This run uses the IHP SG13G2 PDK with a modified .lib file. The gates' delay, capacitance and power values were changed, so the results differ from those of the original IHP SG13G2. The other PDK files (.lef, .gds, wire RC) are unchanged.

--- config.mk ---
export PLATFORM = ihp-sg13g2
export DESIGN_NAME = victim_cache_wb
export DESIGN_NICKNAME = d
export VERILOG_FILES = /design/src/rtl/victim_cache_wb.sv
export SDC_FILE = /design/constraint.sdc
export NUM_CORES = 2
export LEC_CHECK = 0
export BUFFER_PORTS_ARGS = -buffer_cell sg13g2_buf_2
export CORE_UTILIZATION = 24
export CTS_CLUSTER_DIAMETER = 200
export DETAILED_ROUTE_END_ITERATION = 10
export GPL_TIMING_DRIVEN = 0
export LIB_FILES = /design/modified/sg13g2_stdcell_typ_1p20V_25C.lib
export PLACE_DENSITY_LB_ADDON = 0.12
export SETUP_SLACK_MARGIN = 0.15
export SLEW_MARGIN = 40
export SYNTH_ARGS = -nofsm -noshare
export SYNTH_HDL_FRONTEND = slang
export SYNTH_SLANG_ARGS = --single-unit
--- constraint.sdc ---
create_clock -name clk -period 1.7 [get_ports clk]
set_clock_uncertainty 0.05 [all_clocks]
set_input_delay 0 -clock clk [delete_from_list [all_inputs] [get_ports clk]]
set_output_delay 0 -clock clk [all_outputs]
set_load 0.005 [all_outputs]
--- src/rtl/victim_cache_wb.sv ---
// victim_cache_wb: small fully associative victim cache behind the D-cache.
// Holds NUM_ENTRIES evicted lines with per-entry valid/dirty bits. The lookup
// is combinational and can hand the hit line back to the D-cache (take).
// Inserts fill the lowest free slot first and then go round-robin. A dirty
// line pushed out by an insert, and every dirty line on a flush, is written
// back to memory over a valid/ready port.
// Ports:
//   clk, rst                         clock, asynchronous active-low reset
//   flush_i                          flush request pulse
//   ins_valid_i/ins_ready_o          insert handshake (addr/data/dirty)
//   lkp_addr_i/lkp_take_i            lookup address, take the hit entry
//   lkp_hit_o/lkp_data_o/lkp_dirty_o lookup result ('0 on miss)
//   wb_valid_o/wb_ready_i            writeback handshake (addr/data)
//   busy_o                           controller not idle
module victim_cache_wb #(
  parameter int LINE_WIDTH  = 128,
  parameter int ADDR_BITS   = 28,
  parameter int NUM_ENTRIES = 4,
  parameter int PTR_BITS    = $clog2(NUM_ENTRIES)
) (
  input  logic                  clk,
  input  logic                  rst,
  input  logic                  flush_i,
  input  logic                  ins_valid_i,
  output logic                  ins_ready_o,
  input  logic [ADDR_BITS-1:0]  ins_addr_i,
  input  logic [LINE_WIDTH-1:0] ins_data_i,
  input  logic                  ins_dirty_i,
  input  logic [ADDR_BITS-1:0]  lkp_addr_i,
  input  logic                  lkp_take_i,
  output logic                  lkp_hit_o,
  output logic [LINE_WIDTH-1:0] lkp_data_o,
  output logic                  lkp_dirty_o,
  output logic                  wb_valid_o,
  input  logic                  wb_ready_i,
  output logic [ADDR_BITS-1:0]  wb_addr_o,
  output logic [LINE_WIDTH-1:0] wb_data_o,
  output logic                  busy_o
);

  typedef enum logic [1:0] {IDLE = 2'd0, EVICT_WB = 2'd1, FLUSH = 2'd2} state_t;

  state_t                  state_r;
  logic [NUM_ENTRIES-1:0]  valid_r;
  logic [NUM_ENTRIES-1:0]  dirty_r;
  logic [ADDR_BITS-1:0]    addr_r [NUM_ENTRIES];
  logic [LINE_WIDTH-1:0]   data_r [NUM_ENTRIES];
  logic [PTR_BITS-1:0]     rr_ptr_r;
  logic [PTR_BITS-1:0]     idx_r;
  logic                    flush_pend_r;
  logic [ADDR_BITS-1:0]    pend_addr_r;
  logic [LINE_WIDTH-1:0]   pend_data_r;
  logic                    pend_dirty_r;

  logic                    hit_s, match_s, free_s;
  logic [PTR_BITS-1:0]     hit_idx_s, match_idx_s, free_idx_s, ins_tgt_s, wb_sel_s;
  logic                    idle_s, ins_fire_s, take_fire_s, take_same_s, take_clr_s;
  logic                    evict_s, wb_valid_s, flush_step_s;

  // Lowest-index priority search for the lookup hit, the insert match and the first free slot.
  always_comb begin
    hit_s       = 1'b0;
    hit_idx_s   = '0;
    match_s     = 1'b0;
    match_idx_s = '0;
    free_s      = 1'b0;
    free_idx_s  = '0;
    // Scanning downwards lets the lowest index overwrite any higher one.
    for (int i = NUM_ENTRIES - 1; i >= 0; i--) begin
      if (valid_r[i] && (addr_r[i] == lkp_addr_i)) begin
        hit_s     = 1'b1;
        hit_idx_s = PTR_BITS'(i);
      end else begin
        hit_s     = hit_s;
      end
      if (valid_r[i] && (addr_r[i] == ins_addr_i)) begin
        match_s     = 1'b1;
        match_idx_s = PTR_BITS'(i);
      end else begin
        match_s     = match_s;
      end
      if (!valid_r[i]) begin
        free_s     = 1'b1;
        free_idx_s = PTR_BITS'(i);
      end else begin
        free_s     = free_s;
      end
    end
  end

  assign idle_s      = (state_r == IDLE);
  assign lkp_hit_o   = idle_s && hit_s;
  assign lkp_data_o  = lkp_hit_o ? data_r[hit_idx_s] : '0;
  assign lkp_dirty_o = lkp_hit_o && dirty_r[hit_idx_s];

  // ins_ready is held low while reset is asserted so every output reads 0.
  assign ins_ready_o = rst && idle_s && !flush_pend_r && !flush_i;
  assign ins_fire_s  = ins_valid_i && ins_ready_o;
  assign ins_tgt_s   = match_s ? match_idx_s : (free_s ? free_idx_s : rr_ptr_r);
  assign evict_s     = ins_fire_s && !match_s && !free_s && dirty_r[rr_ptr_r];

  // An insert aimed at the entry being taken wins; the take is then dropped.
  assign take_fire_s = lkp_take_i && lkp_hit_o;
  assign take_same_s = take_fire_s && ins_fire_s && (ins_tgt_s == hit_idx_s);
  assign take_clr_s  = take_fire_s && !take_same_s;

  // In FLUSH the scan index selects the entry; in EVICT_WB the victim is rr_ptr.
  assign wb_sel_s     = (state_r == FLUSH) ? idx_r : rr_ptr_r;
  assign flush_step_s = valid_r[idx_r] && dirty_r[idx_r];
  assign wb_valid_s   = (state_r == EVICT_WB) || ((state_r == FLUSH) && flush_step_s);
  assign wb_valid_o   = wb_valid_s;
  assign wb_addr_o    = wb_valid_s ? addr_r[wb_sel_s] : '0;
  assign wb_data_o    = wb_valid_s ? data_r[wb_sel_s] : '0;
  assign busy_o       = !idle_s;

  // Controller FSM together with the entry storage it updates.
  always_ff @(posedge clk or negedge rst) begin
    if (!rst) begin
      state_r      <= IDLE;
      valid_r      <= '0;
      dirty_r      <= '0;
      rr_ptr_r     <= '0;
      idx_r        <= '0;
      flush_pend_r <= 1'b0;
      pend_addr_r  <= '0;
      pend_data_r  <= '0;
      pend_dirty_r <= 1'b0;
      for (int i = 0; i < NUM_ENTRIES; i++) begin
        addr_r[i] <= '0;
        data_r[i] <= '0;
      end
    end else begin
      case (state_r)
        IDLE: begin
          if (take_clr_s) begin
            valid_r[hit_idx_s] <= 1'b0;
            dirty_r[hit_idx_s] <= 1'b0;
          end
          if (ins_fire_s) begin
            if (evict_s) begin
              pend_addr_r  <= ins_addr_i;
              pend_data_r  <= ins_data_i;
              pend_dirty_r <= ins_dirty_i;
              state_r      <= EVICT_WB;
            end else begin
              addr_r[ins_tgt_s]  <= ins_addr_i;
              data_r[ins_tgt_s]  <= ins_data_i;
              valid_r[ins_tgt_s] <= 1'b1;
              dirty_r[ins_tgt_s] <= (match_s && !take_same_s) ?
                                    (dirty_r[ins_tgt_s] | ins_dirty_i) : ins_dirty_i;
              if (!match_s && !free_s) begin
                rr_ptr_r <= rr_ptr_r + PTR_BITS'(1);
              end
            end
          end
          if (flush_i) begin
            state_r <= FLUSH;
            idx_r   <= '0;
          end
        end
        EVICT_WB: begin
          if (flush_i) begin
            flush_pend_r <= 1'b1;
          end
          if (wb_ready_i) begin
            addr_r[rr_ptr_r]  <= pend_addr_r;
            data_r[rr_ptr_r]  <= pend_data_r;
            valid_r[rr_ptr_r] <= 1'b1;
            dirty_r[rr_ptr_r] <= pend_dirty_r;
            rr_ptr_r          <= rr_ptr_r + PTR_BITS'(1);
            idx_r             <= '0;
            state_r           <= (flush_pend_r || flush_i) ? FLUSH : IDLE;
          end
        end
        FLUSH: begin
          // Clean or invalid entries take one cycle; dirty ones wait for ready.
          if (!flush_step_s || wb_ready_i) begin
            if (idx_r == PTR_BITS'(NUM_ENTRIES - 1)) begin
              valid_r      <= '0;
              dirty_r      <= '0;
              rr_ptr_r     <= '0;
              flush_pend_r <= 1'b0;
              state_r      <= IDLE;
            end else begin
              idx_r <= idx_r + PTR_BITS'(1);
            end
          end
        end
        default: begin
          state_r <= IDLE;
        end
      endcase
    end
  end

endmodule

--- ihp-sg13g2_excerpts/config.mk ---
# Some lines of ihp-sg13g2/config.mk
# A value set with ?= is a default, which the design's own settings replace.
export DONT_USE_CELLS += \
sg13g2_lgcp_1 \
sg13g2_sighold \
sg13g2_slgcp_1 \
sg13g2_dfrbp_2
export IO_PLACER_V ?= Metal2
export IO_PLACER_H ?= Metal3
export CORE_MARGIN ?= 17.5
export PLACE_DENSITY ?= 0.65
export MIN_ROUTING_LAYER    ?= Metal2
export MAX_ROUTING_LAYER    ?= Metal5
--- ihp-sg13g2_excerpts/tech.lef ---
# Some lines of ihp-sg13g2/lef/sg13g2_tech.lef
LAYER Metal2
  TYPE ROUTING ;
  DIRECTION VERTICAL ;
  PITCH 0.48 ;
  WIDTH 0.20 ;
END Metal2
LAYER Metal3
  TYPE ROUTING ;
  DIRECTION HORIZONTAL ;
  PITCH 0.42 ;
  WIDTH 0.20 ;
END Metal3
LAYER Metal4
  TYPE ROUTING ;
  DIRECTION VERTICAL ;
  PITCH 0.48 ;
  WIDTH 0.20 ;
END Metal4
LAYER Metal5
  TYPE ROUTING ;
  DIRECTION HORIZONTAL ;
  PITCH 0.42 ;
  WIDTH 0.20 ;
END Metal5
# Some lines of ihp-sg13g2/lef/sg13g2_stdcell.lef
SITE CoreSite
  CLASS CORE ;
  SIZE 0.48 BY 3.78 ;
END CoreSite
--- ihp-sg13g2_excerpts/setRC.tcl ---
# Some lines of ihp-sg13g2/setRC.tcl
# kohm/um and pF/um, for estimates until the routed wires are extracted.
set_layer_rc -layer Metal2 -resistance 2.53519E-03 -capacitance 1.69121E-04
set_layer_rc -layer Metal3 -resistance 1.54329E-03 -capacitance 1.82832E-04
set_layer_rc -layer Metal4 -resistance 6.31424E-04 -capacitance 1.66454E-04
set_layer_rc -layer Metal5 -resistance 6.84051E-04 -capacitance 8.57431E-05
set_wire_rc -signal -resistance 2.07259E-03 -capacitance 1.73072E-04
set_wire_rc -clock -resistance 2.48603E-03 -capacitance 1.44812E-04
--- ihp-sg13g2_excerpts/modified/cells.lib ---
/* modified .lib: these are not the original PDK's values */
/* An excerpt, not the whole library; the values are the modified ones that the flow read. It holds,
   for a selection of cell families, the type with the most instances after synthesis. Some cells of
   the worst setup path after synthesis are included. Some of that path's arcs have their delay
   table, with only the index points near the path's slews and loads. Of an arc's conditions, only
   those that set its delay on the path are kept. Further tables are examples, with their first few
   index points only. Everything else is left out. */
/* /design/modified/sg13g2_stdcell_typ_1p20V_25C.lib (modified) */
library (sg13g2_stdcell_typ_1p20V_25C) {
  delay_model : table_lookup;
  capacitive_load_unit (1,pf);
  leakage_power_unit : "1pW";
  time_unit : "1ns";
  voltage_unit : "1V";
  input_threshold_pct_fall : 50;
  input_threshold_pct_rise : 50;
  nom_voltage : 1.2;
  output_threshold_pct_fall : 50;
  output_threshold_pct_rise : 50;
  slew_lower_threshold_pct_fall : 20;
  slew_lower_threshold_pct_rise : 20;
  slew_upper_threshold_pct_fall : 80;
  slew_upper_threshold_pct_rise : 80;
  power_lut_template (POWER_7x7ds1) {
    variable_1 : input_transition_time;
    variable_2 : total_output_net_capacitance;
  }
  lu_table_template (TIMING_DELAY_7x7ds1) {
    variable_1 : input_net_transition;
    variable_2 : total_output_net_capacitance;
  }
  power_lut_template (passive_POWER_7x1ds1) {
    variable_1 : input_transition_time;
  }
  cell (sg13g2_a221oi_1) {
    area : 14.5152;
    pin (Y) {
      direction : "output";
      function : "!((A1*A2)+(B1*B2)+C1)";
      timing () {
        related_pin : "B2";
        timing_sense : negative_unate;
        timing_type : combinational;
        when : "(A1 * !A2 * B1 * !C1)";
        cell_rise (TIMING_DELAY_7x7ds1) {
          index_1 ("0.0186, 0.0966");
          index_2 ("0.001, 0.0234, 0.039");
          values ( \
            "0.0611815, 0.174933, 0.253167", \
            "0.0776722, 0.192426, 0.27085" \
          );
        }
      }
    }
    pin (A1) {
      direction : "input";
      capacitance : 0.00252157;
      rise_capacitance : 0.00250006;
      fall_capacitance : 0.00254307;
    }
    pin (A2) {
      direction : "input";
      capacitance : 0.0025521;
      rise_capacitance : 0.00259315;
      fall_capacitance : 0.00251106;
    }
    pin (B1) {
      direction : "input";
      capacitance : 0.00248585;
      rise_capacitance : 0.00247878;
      fall_capacitance : 0.00249292;
    }
    pin (B2) {
      direction : "input";
      capacitance : 0.0025675;
      rise_capacitance : 0.00262246;
      fall_capacitance : 0.00251255;
    }
    pin (C1) {
      direction : "input";
      capacitance : 0.00242752;
      rise_capacitance : 0.00249336;
      fall_capacitance : 0.00236167;
    }
  }
  cell (sg13g2_a22oi_1) {
    area : 10.8486;
    cell_leakage_power : 202.743;
    pin (Y) {
      direction : "output";
      function : "!((A1*A2)+(B1*B2))";
      internal_power () {
        related_pin : "B2";
        rise_power (POWER_7x7ds1) {
          index_1 ("0.0186, 0.0966");
          index_2 ("0.001, 0.0234, 0.039");
          values ( \
            "0.0037184, 0.00406952, 0.00405257", \
            "0.00333788, 0.0037446, 0.00383142" \
          );
        }
      }
    }
    pin (A1) {
      direction : "input";
      capacitance : 0.00263807;
      rise_capacitance : 0.00261848;
      fall_capacitance : 0.00265765;
    }
    pin (A2) {
      direction : "input";
      capacitance : 0.00263134;
      rise_capacitance : 0.002675;
      fall_capacitance : 0.00258768;
    }
    pin (B1) {
      direction : "input";
      capacitance : 0.00258219;
      rise_capacitance : 0.00269879;
      fall_capacitance : 0.0024656;
    }
    pin (B2) {
      direction : "input";
      capacitance : 0.00256308;
      rise_capacitance : 0.00261697;
      fall_capacitance : 0.0025092;
    }
  }
  cell (sg13g2_and2_1) {
    area : 9.072;
    cell_leakage_power : 202.287;
    pin (X) {
      direction : "output";
      function : "(A*B)";
    }
    pin (A) {
      direction : "input";
      capacitance : 0.0019832;
      rise_capacitance : 0.00198461;
      fall_capacitance : 0.00198178;
    }
    pin (B) {
      direction : "input";
      capacitance : 0.00197817;
      rise_capacitance : 0.00201981;
      fall_capacitance : 0.00193654;
    }
  }
  cell (sg13g2_and2_2) {
    area : 10.8864;
    pin (X) {
      direction : "output";
      function : "(A*B)";
      timing () {
        related_pin : "B";
        timing_sense : positive_unate;
        timing_type : combinational;
        cell_rise (TIMING_DELAY_7x7ds1) {
          index_1 ("0.0186, 0.0966");
          index_2 ("0.001, 0.0468");
          values ( \
            "0.080335, 0.152723", \
            "0.111587, 0.184631" \
          );
        }
      }
    }
    pin (A) {
      direction : "input";
      capacitance : 0.00198014;
      rise_capacitance : 0.00198326;
      fall_capacitance : 0.00197701;
    }
    pin (B) {
      direction : "input";
      capacitance : 0.00199151;
      rise_capacitance : 0.0020369;
      fall_capacitance : 0.00194612;
    }
  }
  cell (sg13g2_buf_1) {
    area : 7.2576;
    cell_leakage_power : 173.198;
    pin (X) {
      direction : "output";
      function : "A";
    }
    pin (A) {
      direction : "input";
      capacitance : 0.00228602;
      rise_capacitance : 0.00231566;
      fall_capacitance : 0.00225639;
    }
  }
  cell (sg13g2_buf_16) {
    area : 45.36;
    pin (X) {
      direction : "output";
      function : "A";
      timing () {
        related_pin : "A";
        timing_sense : positive_unate;
        timing_type : combinational;
        cell_fall (TIMING_DELAY_7x7ds1) {
          index_1 ("0.0186, 0.0966");
          index_2 ("0.001, 0.3744, 0.624");
          values ( \
            "0.0587043, 0.120491, 0.15374", \
            "0.093146, 0.156136, 0.189303" \
          );
        }
      }
    }
    pin (A) {
      direction : "input";
      capacitance : 0.0172204;
      rise_capacitance : 0.0175092;
      fall_capacitance : 0.0169316;
    }
  }
  cell (sg13g2_dfrbpq_1) {
    area : 48.9888;
    cell_leakage_power : 1082.29;
    pin (Q) {
      direction : "output";
      function : "IQ";
      timing () {
        related_pin : "CLK";
        timing_sense : non_unate;
        timing_type : rising_edge;
        cell_rise (TIMING_DELAY_7x7ds1) {
          index_1 ("0.0186, 0.0966");
          index_2 ("0.001, 0.0234");
          values ( \
            "0.0922241, 0.130718", \
            "0.114391, 0.153224" \
          );
        }
      }
    }
    pin (CLK) {
      direction : "input";
      capacitance : 0.00268659;
      rise_capacitance : 0.00288027;
      fall_capacitance : 0.00246063;
      internal_power () {
        rise_power (passive_POWER_7x1ds1) {
          index_1 ("0.0186, 0.0966");
          values ( \
            "0.01889, 0.0182295" \
          );
        }
      }
    }
    pin (D) {
      direction : "input";
      capacitance : 0.00137703;
      rise_capacitance : 0.00136724;
      fall_capacitance : 0.00138683;
    }
    pin (RESET_B) {
      direction : "input";
      capacitance : 0.00493406;
      rise_capacitance : 0.00494369;
      fall_capacitance : 0.00492603;
    }
    ff (IQ,IQN) {
      clear : "RESET_B'";
      clocked_on : "CLK";
      next_state : "D";
    }
  }
  cell (sg13g2_inv_1) {
    area : 5.4432;
    cell_leakage_power : 120.966;
    pin (Y) {
      direction : "output";
      function : "!(A)";
      timing () {
        related_pin : "A";
        timing_sense : negative_unate;
        timing_type : combinational;
        cell_rise (TIMING_DELAY_7x7ds1) {
          index_1 ("0.0186, 0.0966");
          index_2 ("0.001, 0.0234");
          values ( \
            "0.0137783, 0.0568809", \
            "0.0266884, 0.0853439" \
          );
        }
      }
    }
    pin (A) {
      direction : "input";
      capacitance : 0.00275275;
      rise_capacitance : 0.00280243;
      fall_capacitance : 0.00270308;
    }
  }
  cell (sg13g2_mux2_1) {
    area : 18.144;
    cell_leakage_power : 618.311;
    pin (X) {
      direction : "output";
      function : "(!S*A0)+(S*A1)";
      timing () {
        related_pin : "A0";
        timing_sense : positive_unate;
        timing_type : combinational;
        cell_rise (TIMING_DELAY_7x7ds1) {
          index_1 ("0.0186, 0.0966, 0.174");
          index_2 ("0.001, 0.0234");
          values ( \
            "0.0521009, 0.0986729", \
            "0.0755211, 0.122313", \
            "0.0914583, 0.138839" \
          );
        }
      }
    }
    pin (A0) {
      direction : "input";
      capacitance : 0.00283616;
      rise_capacitance : 0.00287947;
      fall_capacitance : 0.00279284;
    }
    pin (A1) {
      direction : "input";
      capacitance : 0.0029423;
      rise_capacitance : 0.00298544;
      fall_capacitance : 0.00289917;
    }
    pin (S) {
      direction : "input";
      capacitance : 0.00515132;
      rise_capacitance : 0.00519852;
      fall_capacitance : 0.00510411;
    }
  }
  cell (sg13g2_nand2_1) {
    area : 7.2576;
    cell_leakage_power : 141.367;
    pin (Y) {
      direction : "output";
      function : "!(A*B)";
    }
    pin (A) {
      direction : "input";
      capacitance : 0.00239532;
      rise_capacitance : 0.00242994;
      fall_capacitance : 0.0023607;
    }
    pin (B) {
      direction : "input";
      capacitance : 0.00247184;
      rise_capacitance : 0.0025697;
      fall_capacitance : 0.00237397;
    }
  }
  cell (sg13g2_nand4_1) {
    area : 10.8864;
    pin (Y) {
      direction : "output";
      function : "!(A*B*C*D)";
      timing () {
        related_pin : "D";
        timing_sense : negative_unate;
        timing_type : combinational;
        cell_fall (TIMING_DELAY_7x7ds1) {
          index_1 ("0.0186, 0.0966");
          index_2 ("0.001, 0.0234");
          values ( \
            "0.053092, 0.16697", \
            "0.0696282, 0.18559" \
          );
        }
      }
    }
    pin (A) {
      direction : "input";
      capacitance : 0.00238295;
      rise_capacitance : 0.00240905;
      fall_capacitance : 0.00235685;
    }
    pin (B) {
      direction : "input";
      capacitance : 0.00249858;
      rise_capacitance : 0.00257879;
      fall_capacitance : 0.00241836;
    }
    pin (C) {
      direction : "input";
      capacitance : 0.00251413;
      rise_capacitance : 0.00260489;
      fall_capacitance : 0.00242337;
    }
    pin (D) {
      direction : "input";
      capacitance : 0.00248945;
      rise_capacitance : 0.00259065;
      fall_capacitance : 0.00238826;
    }
  }
  cell (sg13g2_nor2_1) {
    area : 7.2576;
    cell_leakage_power : 96.1913;
    pin (Y) {
      direction : "output";
      function : "!(A+B)";
    }
    pin (A) {
      direction : "input";
      capacitance : 0.00255417;
      rise_capacitance : 0.00253023;
      fall_capacitance : 0.00257811;
    }
    pin (B) {
      direction : "input";
      capacitance : 0.00245201;
      rise_capacitance : 0.00251393;
      fall_capacitance : 0.00239009;
    }
  }
  cell (sg13g2_nor4_1) {
    area : 10.8864;
    pin (Y) {
      direction : "output";
      function : "!(A+B+C+D)";
      timing () {
        related_pin : "B";
        timing_sense : negative_unate;
        timing_type : combinational;
        cell_rise (TIMING_DELAY_7x7ds1) {
          index_1 ("0.0186, 0.0966, 0.174");
          index_2 ("0.001, 0.0234, 0.039");
          values ( \
            "0.106534, 0.362703, 0.538616", \
            "0.130594, 0.387943, 0.56443", \
            "0.146683, 0.408107, 0.584964" \
          );
        }
      }
    }
    pin (A) {
      direction : "input";
      capacitance : 0.00250887;
      rise_capacitance : 0.00248002;
      fall_capacitance : 0.00253772;
    }
    pin (B) {
      direction : "input";
      capacitance : 0.00252252;
      rise_capacitance : 0.00251485;
      fall_capacitance : 0.00253018;
    }
    pin (C) {
      direction : "input";
      capacitance : 0.00249676;
      rise_capacitance : 0.00250838;
      fall_capacitance : 0.00248512;
    }
    pin (D) {
      direction : "input";
      capacitance : 0.00237938;
      rise_capacitance : 0.00245655;
      fall_capacitance : 0.00230221;
    }
  }
  cell (sg13g2_o21ai_1) {
    area : 9.072;
    cell_leakage_power : 162.099;
    pin (Y) {
      direction : "output";
      function : "!((A1+A2)*B1)";
      timing () {
        related_pin : "A1";
        timing_sense : negative_unate;
        timing_type : combinational;
        cell_rise (TIMING_DELAY_7x7ds1) {
          index_1 ("0.0186, 0.0966");
          index_2 ("0.001, 0.0234, 0.039");
          values ( \
            "0.0481259, 0.161011, 0.238308", \
            "0.0686508, 0.184343, 0.261844" \
          );
        }
      }
      internal_power () {
        related_pin : "B1";
        rise_power (POWER_7x7ds1) {
          index_1 ("0.0186, 0.0966");
          index_2 ("0.001, 0.0234");
          values ( \
            "0.00170888, 0.00222709", \
            "0.00155412, 0.00198893" \
          );
        }
      }
    }
    pin (A1) {
      direction : "input";
      capacitance : 0.00316926;
      rise_capacitance : 0.00325633;
      fall_capacitance : 0.00308218;
    }
    pin (A2) {
      direction : "input";
      capacitance : 0.00314016;
      rise_capacitance : 0.00331589;
      fall_capacitance : 0.00296444;
    }
    pin (B1) {
      direction : "input";
      capacitance : 0.00301705;
      rise_capacitance : 0.00310164;
      fall_capacitance : 0.00293246;
    }
  }
  cell (sg13g2_or3_1) {
    area : 12.7008;
    cell_leakage_power : 207.269;
    pin (X) {
      direction : "output";
      function : "(A+B+C)";
      timing () {
        related_pin : "A";
        timing_sense : positive_unate;
        timing_type : combinational;
        cell_rise (TIMING_DELAY_7x7ds1) {
          index_1 ("0.0186, 0.0966, 0.174");
          index_2 ("0.001, 0.0234");
          values ( \
            "0.065202, 0.133519", \
            "0.106496, 0.175212", \
            "0.134571, 0.20439" \
          );
        }
      }
    }
    pin (A) {
      direction : "input";
      capacitance : 0.00225698;
      rise_capacitance : 0.00226618;
      fall_capacitance : 0.00224778;
    }
    pin (B) {
      direction : "input";
      capacitance : 0.00219904;
      rise_capacitance : 0.00223101;
      fall_capacitance : 0.00216707;
    }
    pin (C) {
      direction : "input";
      capacitance : 0.00209068;
      rise_capacitance : 0.00217447;
      fall_capacitance : 0.0020069;
    }
  }
  cell (sg13g2_xnor2_1) {
    area : 14.5152;
    cell_leakage_power : 329.156;
    pin (Y) {
      direction : "output";
      function : "!(A^B)";
      timing () {
        related_pin : "A";
        timing_sense : positive_unate;
        timing_type : combinational;
        when : "B";
        cell_rise (TIMING_DELAY_7x7ds1) {
          index_1 ("0.0186, 0.0966");
          index_2 ("0.001, 0.0234");
          values ( \
            "0.0692786, 0.133858", \
            "0.0987145, 0.164229" \
          );
        }
      }
    }
    pin (A) {
      direction : "input";
      capacitance : 0.0047223;
      rise_capacitance : 0.00475018;
      fall_capacitance : 0.00469442;
    }
    pin (B) {
      direction : "input";
      capacitance : 0.00427418;
      rise_capacitance : 0.00429207;
      fall_capacitance : 0.00425629;
    }
  }
}
Results with the modified .lib:
; Use of the excerpt's cells after synthesis
[synth_cells_by_type]
columns = cell, n, total_area_um2
row1 = dfrbpq_1, 796, 38995.1
row2 = nand2_1, 791, 5740.8
row3 = o21ai_1, 652, 5914.9
row4 = a22oi_1, 636, 6899.7
row5 = and2_1, 605, 5488.6
row6 = buf_1, 553, 4013.5
row7 = xnor2_1, 209, 3033.7
row8 = mux2_1, 159, 2884.9
row9 = a221oi_1, 137, 1988.6
row10 = nand4_1, 74, 805.6
row11 = buf_16, 50, 2268.0
row12 = nor2_1, 24, 174.2
row13 = inv_1, 22, 119.8
row14 = nor4_1, 13, 141.5
row15 = and2_2, 2, 21.8
row16 = or3_1, 1, 12.7
row17 = other types (19), 789, 14001.7
row18 = all cells, 5513, 92504.9

; Cell delays on the worst setup path before layout
; No wires, ideal clock.
[synth_launch]
path_kind = reg2reg
launch_clk_at_ns = 0.0000
[synth_path_arcs]
columns = cell, arc, edge_in_out, input_transition_ns, fanout, output_load_pF, arc_delay_ns
row1 = dfrbpq_1, CLK to Q, rise to rise, 0.0000, 1, 0.0088, 0.1003
row2 = buf_8, A to X, rise to rise, 0.0278, 4, 0.0149, 0.0612
row3 = xnor2_1, A to Y, rise to rise, 0.0200, 1, 0.0026, 0.0744
row4 = nand4_1, D to Y, rise to fall, 0.0499, 2, 0.0074, 0.0922
row5 = nor4_1, B to Y, fall to rise, 0.0770, 1, 0.0027, 0.1438
row6 = a22oi_1, A2 to Y, rise to fall, 0.1060, 1, 0.0025, 0.0502
row7 = a221oi_1, B2 to Y, fall to rise, 0.0333, 1, 0.0088, 0.1039
row8 = buf_8, A to X, rise to rise, 0.1016, 7, 0.0213, 0.0961
row9 = and2_2, B to X, rise to rise, 0.0260, 1, 0.0088, 0.0956
row10 = buf_8, A to X, rise to rise, 0.0345, 8, 0.0316, 0.0703
row11 = and2_2, B to X, rise to rise, 0.0277, 1, 0.0088, 0.0963
row12 = buf_8, A to X, rise to rise, 0.0344, 3, 0.0102, 0.0625
row13 = a21oi_2, B1 to Y, rise to fall, 0.0182, 1, 0.0169, 0.0220
row14 = buf_16, A to X, fall to fall, 0.0430, 7, 0.0785, 0.0824
row15 = buf_16, A to X, fall to fall, 0.0290, 9, 0.1233, 0.0836
row16 = buf_16, A to X, fall to fall, 0.0363, 10, 0.0308, 0.0715
row17 = o21ai_1, A1 to Y, fall to rise, 0.0208, 1, 0.0014, 0.0506
[synth_path_end]
t_arrival_ns = 1.3568
required_time_ns = 1.5782
path_slack_ns = 0.2214

Results with the modified .lib:
==> results by stage <==
Outcome:
- The flow ran to the end, but the final reports show violations.
- The checks that failed: fanout limit, setup timing.

Layout:
- Counting the fill cells in the layout gives 25290.
- The number of nets in the final layout is 7240.
- In the final layout, flip-flops and latches occupy 39000 um2.
- The share of cells above drive strength 1 is 21.07%.
- Relative to the synthesized area, the layout overhead comes to 29.99%.
- In the final layout, the multi-input gates occupy 42360 um2.
- The final cell utilization of the core is 31.45%.

Timing:
- Once routing completed, OpenROAD measured the worst setup slack at -0.4051 ns.
- The time the final worst path needs with I/O delays and setup is 2.105 ns.
- Setup repair after global routing could not meet its margin everywhere.
- The final max-slew violation count is 0.
- The number of max-fanout violations in the final report is 1.
- Timing would allow up to 475.0 MHz.
- The relative slew slack is 80.49%.
- For the pin with the worst max-slew slack, the measured transition is 0.4892 ns.
- The number of hold violations in the final report is 0.
- The setup-violating endpoint count in the final report is 952.
- The final critical path takes up 123.8% of the cycle.

Run:
- The number of max-cap violations is 0.

Worst hold path:
- The worst hold path passes through 3 cells.
- The worst hold path endpoint is pend_addr_r[6]$_DFFE_PN0P_.
- In this run the worst hold path is classified as primary input to flip-flop.
- The worst hold path begins at ins_addr_i[6].

Worst setup path:
- The category of cells accounting for the largest share of critical-path delay is buffers and inverters.
- For this run, the slowest stage of the critical path takes 0.17 ns.
- The worst setup path startpoint is addr_r[83]$_DFFE_PN0P_.
- The number of buffers and inverters on the critical path is 10.
- In this run the critical register-to-register path is captured at dirty_r[2]$_DFFE_PN0P_.
- The worst setup path is captured at a primary output.
- The data arrival at the endpoint of the critical path is 2.06 ns.
- By startpoint and endpoint, the worst setup path is classified as flip-flop to primary output.
- Setup slack on the worst reg-to-reg path comes out at -0.41 ns.
- For this design, the slowest cell found on the critical path is xnor2_1.
- STA puts the critical path data required time at 1.65 ns.
- The critical path goes through buf_8 -> xnor2_1 -> nand4_1 -> nor4_2 -> buf_1 -> buf_1 -> buf_1 -> buf_2 -> a221oi_1 -> nor2_2 -> buf_8 -> buf_16 -> buf_4 -> buf_8 -> nand2_1 -> a21oi_2 -> buf_2.
- The critical path startpoint category is a flip-flop.
- The startpoint of the worst register-to-register path is addr_r[68]$_DFFE_PN0P_.
- The number of cell instances on the worst register-to-register path is 24.
- The highest net fanout along the worst path is 8.

Synth:
- The count of synthesis-stage warnings from yosys is 1.
- Counting flops and latches in the post-synthesis netlist gives 796.
- The distinct cell type count of the synthesized netlist is 35.
- Summing the areas of all compound-gate instances in the mapped netlist gives 17.50% of the synthesized area.
- The synthesized netlist devotes 14.36% of its cell area to simple gates.
- After synthesis, the share of cell area in mux cells is 9.585%.
- The instance count of the mapped netlist is 5513.
- The average size of a mapped cell is 16.78 um2.
- The number of nets in the synthesized netlist is 5704.
- The post-synthesis instance area is 92530 um2.
- By area, the combinational part of the netlist is dominated by compound AO/OA/AOI/OAI gates.
- The XOR/XNOR share of the synthesized area is 3.515%.
- The fraction of the yosys area taken by sequential cells is 42.15%.

Route:
- The total wirelength of the detailed-routed design is 389100 um.
- The detail route stage leaves a number of antenna-violating nets equal to 0.
- For this block, the via count after detailed routing is 49380.
- After detailed routing, the number of remaining DRC violations is 0.
- Dividing the detail-routed wire length by the instance count gives 55.07 um.
- Using the TritonRoute via totals, the vias-per-cell ratio works out to 6.988.
- The detailed router finished its first iteration with 3585 violations.
- Before antenna repair, the detailed router went through 7 iterations.

Floorplan:
- The die extent in x is 655.9 um.
- The die covers 430200 um2.
- The tapcell count is 0.
- The number of placement rows is 163.
- The initial core utilization is 24.20%.
- The y dimension of the die is 655.9 um.
- The core region is 382400 um2.
- The top-level port count is 480.

Clock tree:
- The number of buffers created by CTS is 118.
- The clock net sink count is 796.
- The clock-pin slew reported for the worst setup and hold paths after clock tree synthesis is 0.03 ns.
- The clock reaches the later pin of the worst-skew pair after 0.37 ns.
- The H-tree was split into 4 levels.
- The cell sitting at the root of the clock tree is a buf_16.
- TritonCTS built the clock tree.
- The clock tree buffer depth is 3.

Power and ir drop:
- The maximum vdd drop is 48220 uV.
- In this run the power density over the cells is 790.7 nW/um2.
- The total leakage power is 36490 nW.

GRT:
- Entering global routing, the biggest net connects 17 pins.
- For this run the aggregate overflow at the end of global routing stands at 0.
- The number of global-route vias before repair was 50330.
- The global-route wire length before repair is 513400 um.
- The number of antenna violations at the first check in global routing is 21.
- The total track usage is 11.24%.

Place:
- The worst setup timing slack at the placement stage is -1.493 ns.
- The wire-length estimate of the detail-placed layout is 305900 um.
- The number of I/O port buffers is 420.
- The routability-driven placement congestion ratio is 0.5576.
-- layer usage --
| layer | GRT usage, % | part of all wire [%] | up-vias | wire [um] |
|---|---|---|---|---|
| Metal3 | 19.34 | 47 | 1685 | 183900 |
| Metal1 | - | - | 23190 | - |
| Metal2 | 25.49 | 48 | 24430 | 187400 |
| Metal5 | 0.06156 | 0.31 | - | 1187 |
| Metal4 | 0.5617 | 4.3 | 74 | 16630 |
-- synthesized netlist by cell type --
cell type	number	share of area, %
dfrbpq_1	796	42
nand2_1	791	6.2
o21ai_1	652	6.4
a22oi_1	636	7.5
and2_1	605	5.9
buf_1	553	4.3
buf_2	210	2.1
xnor2_1	209	3.3
mux2_1	159	3.1
mux4_1	157	6.5
a21oi_1	146	1.4
a221oi_1	137	2.1
buf_8	103	2.6
buf_4	82	1.3
nand4_1	74	0.87
buf_16	50	2.5
nor2_1	24	0.19
inv_1	22	0.13
nand3_1	17	0.17
xor2_1	15	0.24
nor4_1	13	0.15
nor4_2	13	0.31
nor3_1	10	0.098
nand2b_1	8	0.078
and3_1	6	0.082
a21oi_2	4	0.063
and4_1	4	0.063
nand3b_1	4	0.055
nor2b_1	4	0.039
nor2_2	3	0.035
and2_2	2	0.024
and3_2	1	0.014
nand2b_2	1	0.016
nor2b_2	1	0.014
or3_1	1	0.014
-- worst max path at each step --
stage | to | slack, ns | depth (start not counted)
finish | lkp_data_o[116] | -0.41 | 17
global route | lkp_data_o[16] | -0.63 | 17
CTS | lkp_data_o[117] | -0.48 | 17
detailed placement | pend_addr_r[16]$_DFFE_PN0P_ | -1.49 | 17
global placement | pend_data_r[83]$_DFFE_PN0P_ | -9.35 | 10
floorplan | data_r[313]$_DFFE_PN0P_ | 0.22 | 16
-- worst register-to-register path, delay by kind of cell (launching register included) --
kind / cells / stage delay [ns]
AO/OA/AOI/OAI: 3 / 0.13
AND/OR/NAND/NOR: 6 / 0.56
XOR/XNOR: 1 / 0.21
flip-flops: 1 / 0.10
buffers and inverters: 14 / 0.99
-- kinds of logic (layout without fill, tap and decap cells) --
| group | after synthesis | in the layout |
|---|---|---|
| AND/OR/NAND/NOR | 1582 | 1582 |
| AO/OA/AOI/OAI | 1575 | 1575 |
| buffers and inverters | 1020 | 2568 |
| flip-flops | 796 | 796 |
| multiplexers | 316 | 316 |
| XOR/XNOR | 224 | 224 |
| other | 0 | 5 |
-- cell usage in the layout, fill, tap and decap left out, drive strengths merged, types with 5 or more instances in the layout --
cell type,n
dlygate4sd3,287
nand4,74
mux2,159
buf,2258
antennanp,5
o21ai,652
nor3,10
nor4,26
nand3,17
a221oi,137
inv,23
and2,607
nor2b,5
dfrbpq,796
nand2,791
and3,7
xor2,15
nand2b,9
a21oi,150
mux4,157
xnor2,209
a22oi,636
nor2,27
-- registers in the layout, summed over array words and instances (netlist names) --
name	cells
pend_dirty_r	1
state_r	2
idx_r	2
data_r	512
flush_pend_r	1
rr_ptr_r	2
valid_r	4
pend_data_r	128
dirty_r	4
pend_addr_r	28
addr_r	112
-- where the power goes --
group	switching (mW)	internal [mW]
Clock	6.58	12.9
Sequential	1.03	49.5
Combinational	12.6	12.4
Total	20.2	74.8
-- timing repair --
item / CTS / global route
endpoints found under the hold margin: 796 / 0
pin swaps: 102 / 188
gates resized for setup: 577 / 442
endpoints found under the setup margin: 1085 / 1087
setup buffers: 38 / 108
gates cloned: 0 / 0
hold buffers: 287 / 0
-- area by class of cell --
cell class	count	share of cell area, %
sequential	796	32.42
clock buffer	131	4.922
clock inverter	1	0.009051
multi-input combinational	3697	35.22
antenna	5	0.02263
timing repair buffer	1417	15.38
inverter	22	0.1101
buffer	997	11.92
-- per-stage QoR --
step	hold WS, ns	cell area [um2]	std cells	setup TNS [ns]	power [mW]
after floorplan	0.003120	92530	5513	0	64.50
after global placement	0.08932	96340	5933	-	73.25
after detailed placement	0.08901	100400	6497	-984.63	73.22
after CTS	-0.001760	115100	6953	-304.44	93.90
after global routing	0.004930	120300	7065	-356.27	97.28
final	0.1050	120300	7066	-231.93	95.10
No activity file was read; power rests on OpenSTA's default activity.
